==> src/rtl/program_sequencer.sv <==
// Instruction sequencer feeding a multicycle processor: small program store,
// one-at-a-time issue with Done handshake, mvi immediate, HALT and timeout.
module program_sequencer #(
   parameter int         ADDR_W     = 5,
   parameter logic [2:0] MVI_OPCODE = 3'b001,
   parameter int         TIMEOUT    = 15
) (
   input  logic              Clock,
   input  logic              Resetn,
   input  logic              Start,
   input  logic              Load_en,
   input  logic [ADDR_W-1:0] Load_addr,
   input  logic [15:0]       Load_data,
   input  logic              Done,
   output logic [15:0]       DIN,
   output logic              Run,
   output logic [ADDR_W-1:0] PC,
   output logic              Busy,
   output logic              Halted,
   output logic              Fault
);

   localparam int DEPTH = 1 << ADDR_W;
   localparam int CNT_W = $clog2(TIMEOUT + 1);
   localparam logic [CNT_W-1:0] CNT_LAST = CNT_W'(TIMEOUT - 1);

   localparam logic [2:0] S_IDLE  = 3'd0;
   localparam logic [2:0] S_FETCH = 3'd1;
   localparam logic [2:0] S_ISSUE = 3'd2;
   localparam logic [2:0] S_WAIT  = 3'd3;
   localparam logic [2:0] S_HALT  = 3'd4;

   logic [2:0]        state;
   logic [CNT_W-1:0]  cnt;
   logic [15:0]       mem [DEPTH];
   logic [15:0]       cur_word;
   logic [15:0]       nxt_word;
   logic [ADDR_W-1:0] pc_inc;
   logic              is_halt;
   logic              is_mvi;

   // Program store is not reset; loads only land while the sequencer is idle.
   always_ff @(posedge Clock) begin
      if (Load_en && !Busy) begin
         mem[Load_addr] <= Load_data;
      end
   end

   assign pc_inc   = PC + ADDR_W'(1);
   assign cur_word = mem[PC];
   assign nxt_word = mem[pc_inc];
   assign is_halt  = (cur_word[15:9] == 7'h7F);
   assign is_mvi   = (DIN[8:6] == MVI_OPCODE);

   assign Busy   = (state == S_FETCH) || (state == S_ISSUE) ||
                   (state == S_WAIT);
   assign Halted = (state == S_HALT);

   always_ff @(posedge Clock or negedge Resetn) begin
      if (!Resetn) begin
         state <= S_IDLE;
         DIN   <= '0;
         PC    <= '0;
         Run   <= 1'b0;
         Fault <= 1'b0;
         cnt   <= '0;
      end else begin
         Run <= 1'b0;
         case (state)
            S_IDLE, S_HALT: begin
               if (Start) begin
                  PC    <= '0;
                  Fault <= 1'b0;
                  state <= S_FETCH;
               end
            end
            S_FETCH: begin
               if (is_halt) begin
                  state <= S_HALT;
               end else begin
                  DIN   <= cur_word;
                  Run   <= 1'b1;
                  state <= S_ISSUE;
               end
            end
            S_ISSUE: begin
               // mvi: immediate follows on DIN during the processor's T1
               if (is_mvi) begin
                  DIN <= nxt_word;
                  PC  <= pc_inc + ADDR_W'(1);
               end else begin
                  PC  <= pc_inc;
               end
               cnt   <= '0;
               state <= S_WAIT;
            end
            S_WAIT: begin
               if (Done) begin
                  state <= S_FETCH;
               end else if (cnt == CNT_LAST) begin
                  Fault <= 1'b1;
                  state <= S_HALT;
               end else begin
                  cnt <= cnt + CNT_W'(1);
               end
            end
            default: state <= S_IDLE;
         endcase
      end
   end

endmodule

==> config.mk <==
export PLATFORM = asap7
export DESIGN_NAME = program_sequencer
export DESIGN_NICKNAME = d
export VERILOG_FILES = /design/src/rtl/program_sequencer.sv
export SDC_FILE = /design/constraint.sdc
export NUM_CORES = 1
export LEC_CHECK = 0
export ABC_CLOCK_PERIOD_IN_PS = 710
export BUFFER_PORTS_ARGS = -buffer_cell BUFx2_ASAP7_75t_R
export CORE_MARGIN = 1
export CORE_UTILIZATION = 55
export CORNER = TC
export CTS_BUF_LIST = BUFx16f_ASAP7_75t_R
export CTS_CLUSTER_DIAMETER = 50
export DETAILED_ROUTE_END_ITERATION = 8
export PLACE_DENSITY = 0.73
export SYNTH_ARGS = -nofsm -noshare
export SYNTH_HDL_FRONTEND = slang
export SYNTH_SLANG_ARGS = --single-unit
==> constraint.sdc <==
# times in ps, capacitances in fF
create_clock -name Clock -period 710 [get_ports Clock]
set_input_delay 142 -clock Clock [delete_from_list [all_inputs] [get_ports Clock]]
set_output_delay 142 -clock Clock [all_outputs]
set_load 0.5 [all_outputs]
==> results.md <==
- Register share of total power: 38.2%
- 1st-iter DRT viols: 1,223
- Number of distinct library cells after synthesis: 44
- Dominant cells by area after synthesis: DFFHQNx1 34%, AO21x1 13%, NOR2x1 11%, OA211x2 7.0%, BUFx2 4.8%
- WL M4: 2270 um
- Vias in the first global route: 28,758
- Crit path max fanout: 84
- CTS tree: done
- Routed M2 length: 4140 um
- Clock-pin slew on the worst setup and hold paths: 17 ps
- # rows: 104
- Pre-CTS setup slack: 100 ps
- Tightest Pin Transition: 264 ps
- Comb power frac: 50.1%
- R2R depth: 10
- Status: completed
- Syn_area_per_cell: 0.123 um2
- Sw frac: 38.3%
- Hold Buf Count CTS: 0
- Detailed-route DRC error count: 0
- Top FF cell, synth: DFFHQNx1
- HP Class: reg -> reg
- Final Cell Area: 444 um2
- Layout net count: 3,439
- Die area: 917 um2
- Detailed-route wire length per cell: 3.43 um
- Core area: 793 um2
- Number of CTS-inserted buffers: 31
- Port bufs: 50
- Netlist Area Pre-Place: 440 um2
- Hold Fails Final Rpt: 0
- Largest net degree at the start of global routing: 147
- GPL Wtd Cong: 0.647
- ANT cells: 0
- Syn. warnings: 1
- Period Utilization, post-route: 95.4%
- Via Count: 33,927
- GRT overflow: 0
- Synth Instances: 3,586
- Die X-Extent: 30.3 um
- Initial Util: 55.4%
- RSZ-0062 raised after global routing: false
- P_int: 3650 uW
- Fmax: 1480 MHz
- First-pass GRT wire length: 18,000 um
- DRT Pass-1 Iters: 5
- Clk_skew: 12.4 ps
- Synth area leader: DFFHQNx1
- Setup ws final: 32.5 ps
- Fillers: 3,991
- Slew margin rel.: 17.4%
- Total negative setup slack: 0 ps
- Seq/Total Area, Yosys: 36.5%
- Min cycle time layout: 677 ps
- Yosys reg bits: 542
- Crit start category: flip-flop
- Share of layout cells above drive strength 1: 20.5%
- Antenna viol nets, final: 0
- Peak supply drop: 5.20 mV
- Leak pwr: 0.354 uW
- Async set-reset flop share out of synthesis: 5.54%
- GRT Util Overall: 15.9%
- Crit path arrival time: 744 ps
- Root buf cell: BUFx16f
- Routed WL: 12,700 um
- CTS Sinks: 542
- P per Cell Area: 13,300 mW/mm2
- Net load switching power: 2270 uW
- Ports: 51
- Hold Crit Depth: 1
- Clock power frac: 11.7%
- Area Growth Syn to Fin: 1.05%
- Worst EP required: 777 ps
- Placed Area: 431 um2
- PostCTS Resize Cnt: 0
- Synth top area share: 34.0%
- H-tree depth reported by CTS: 1
- Via density per instance: 9.17
- Max Cap Viol: 0
- Final setup viols: 0
- Worst Setup End Kind: flip-flop
- Post CTS Setup Buffer Count: 0
- Slew Viols, Final: 0
- Worst-Skew Late Latency: 88 ps
- Setup CP Type: reg -> reg
- CTS max path bufs: 3
- Die Y: 30.3 um
- Routed wl M3: 5880 um
- DP Wirelength: 8110 um
[cell families after synthesis]
kind of cell	count (synthesis)	share of synthesized area, %
xor gates and xnor gates	6	0.219
and+or+nand+nor	1149	23.1
AOI/OAI and AO/OA	1282	31.4
DFF	542	36.5
buffers and inverters	606	8.76
other	1	0.00995
[placed cells by master (no fill, tap or decap), types with 19 or more instances in the layout]
| cell type | synthesis | layout |
|---|---|---|
| OR4x1 | 20 | 20 |
| OA21x2 | 56 | 56 |
| AND2x2 | 118 | 118 |
| INVx1 | 266 | 268 |
| DFFASRHQNx1 | 30 | 30 |
| AO21x1 | 661 | 661 |
| OA211x2 | 264 | 264 |
| BUFx16f | 0 | 36 |
| NAND2x1 | 227 | 227 |
| AND3x1 | 91 | 91 |
| AOI21x1 | 48 | 48 |
| DFFHQNx1 | 512 | 512 |
| OA222x2 | 19 | 19 |
| BUFx2 | 287 | 50 |
| AO221x1 | 60 | 60 |
| OA33x2 | 20 | 20 |
| NOR2x1 | 571 | 571 |
| OAI21x1 | 41 | 41 |
| OR2x2 | 22 | 22 |
| TIEHIx1 | 1 | 30 |
| BUFx3 | 37 | 41 |
| OR3x1 | 82 | 82 |
[Yosys cell counts, types with 4 or more instances]
master and number:
AO31x2 13, BUFx6f 7, OA211x2 264, AO32x1 18, OA33x2 20, AND2x2 118
BUFx3 37, NOR2x1 571, DFFHQNx1 512, AO222x2 11, INVx1 266, BUFx12f 5
AO33x2 4, AND4x1 10, OAI21x1 41, OA21x2 56, OR3x1 82, AOI211x1 16
DFFASRHQNx1 30, AO21x1 661, AO22x1 13, XNOR2x2 6, NAND2x1 227, OA222x2 19
AOI21x1 48, AND3x1 91, AO221x1 60, BUFx2 287, OAI22x1 10, OR4x1 20
AOI221x1 7, OA22x2 9, OR2x2 22, AOI22x1 11
[layout make-up]
cell class                      instances  area, um2  area share, %
Clock buffer                           36       11.5           2.60
Clock inverter                         21       1.56          0.351
Inverter                              267       11.8           2.66
Multi-Input combinational cell       2437        240           54.1
Sequential cell                       542        161           36.2
Tap cell                              261       7.61           1.71
Tie cell                               30       1.31          0.295
Timing Repair Buffer                  104       9.36           2.11
[layer usage]
metal	GRT usage, %	vias to the layer above	share of wire (%)
M3	31.6	3327	46
M4	6.40	285	18
M1	-	11998	-
M5	2.91	10	2.9
M7	0	-	0.024
M6	0	2	0.071
M2	36.9	18305	33
[critical path, cell delays in order, from the launching register on]
cell and delay (ps):
DFFASRHQNx1 104, BUFx10 51, BUFx10 76, NAND2x1 31, OA211x2 32, OA33x2 29, AO221x1 28, OA21x2 27
AND5x2 53, AO21x1 92, OA211x2 54
[worst paths after layout]
kind                       slack, ps             endpoint               from
max in group asynchronous        594  DIN[11]$_DFFE_PN0P_             Resetn
min in group asynchronous         78   cnt[3]$_DFFE_PN0P_             Resetn
setup reg to reg                  33   DIN[3]$_DFFE_PN0P_  PC[1]$_DFFE_PN0P_
setup / recovery                  33   DIN[3]$_DFFE_PN0P_  PC[1]$_DFFE_PN0P_
hold reg to reg                   57    Fault$_DFFE_PN0P_  Fault$_DFFE_PN0P_
hold / removal                    57    Fault$_DFFE_PN0P_  Fault$_DFFE_PN0P_
[sequential cells by signal (all words and copies together), names as in the netlist]
signal	flops
cnt	4
DIN	16
Run	1
PC	5
mem	512
state	3
Fault	1
[per-stage QoR]
stage,std cells,utilization [%],total power [uW],hold WS [ps]
after floorplan,3615,-,4810,55.0
after global placement,3641,54.4,5140,58.0
after detailed placement,3641,54.4,5180,57.9
after CTS,3698,56.0,5850,57.7
after global routing,3698,56.0,6050,58.9
final,3698,56.0,5920,57.3
[power groups by stage]
stage | logic, uW | clock network, uW | registers, uW
global route | 3050 | 716 | 2280
floorplan | 2590 | 0 | 2210
detailed placement | 2890 | 0 | 2280
finish | 2970 | 695 | 2260
global placement | 2860 | 0 | 2280
CTS | 2910 | 690 | 2250
Power figures use the tool's default switching activity.
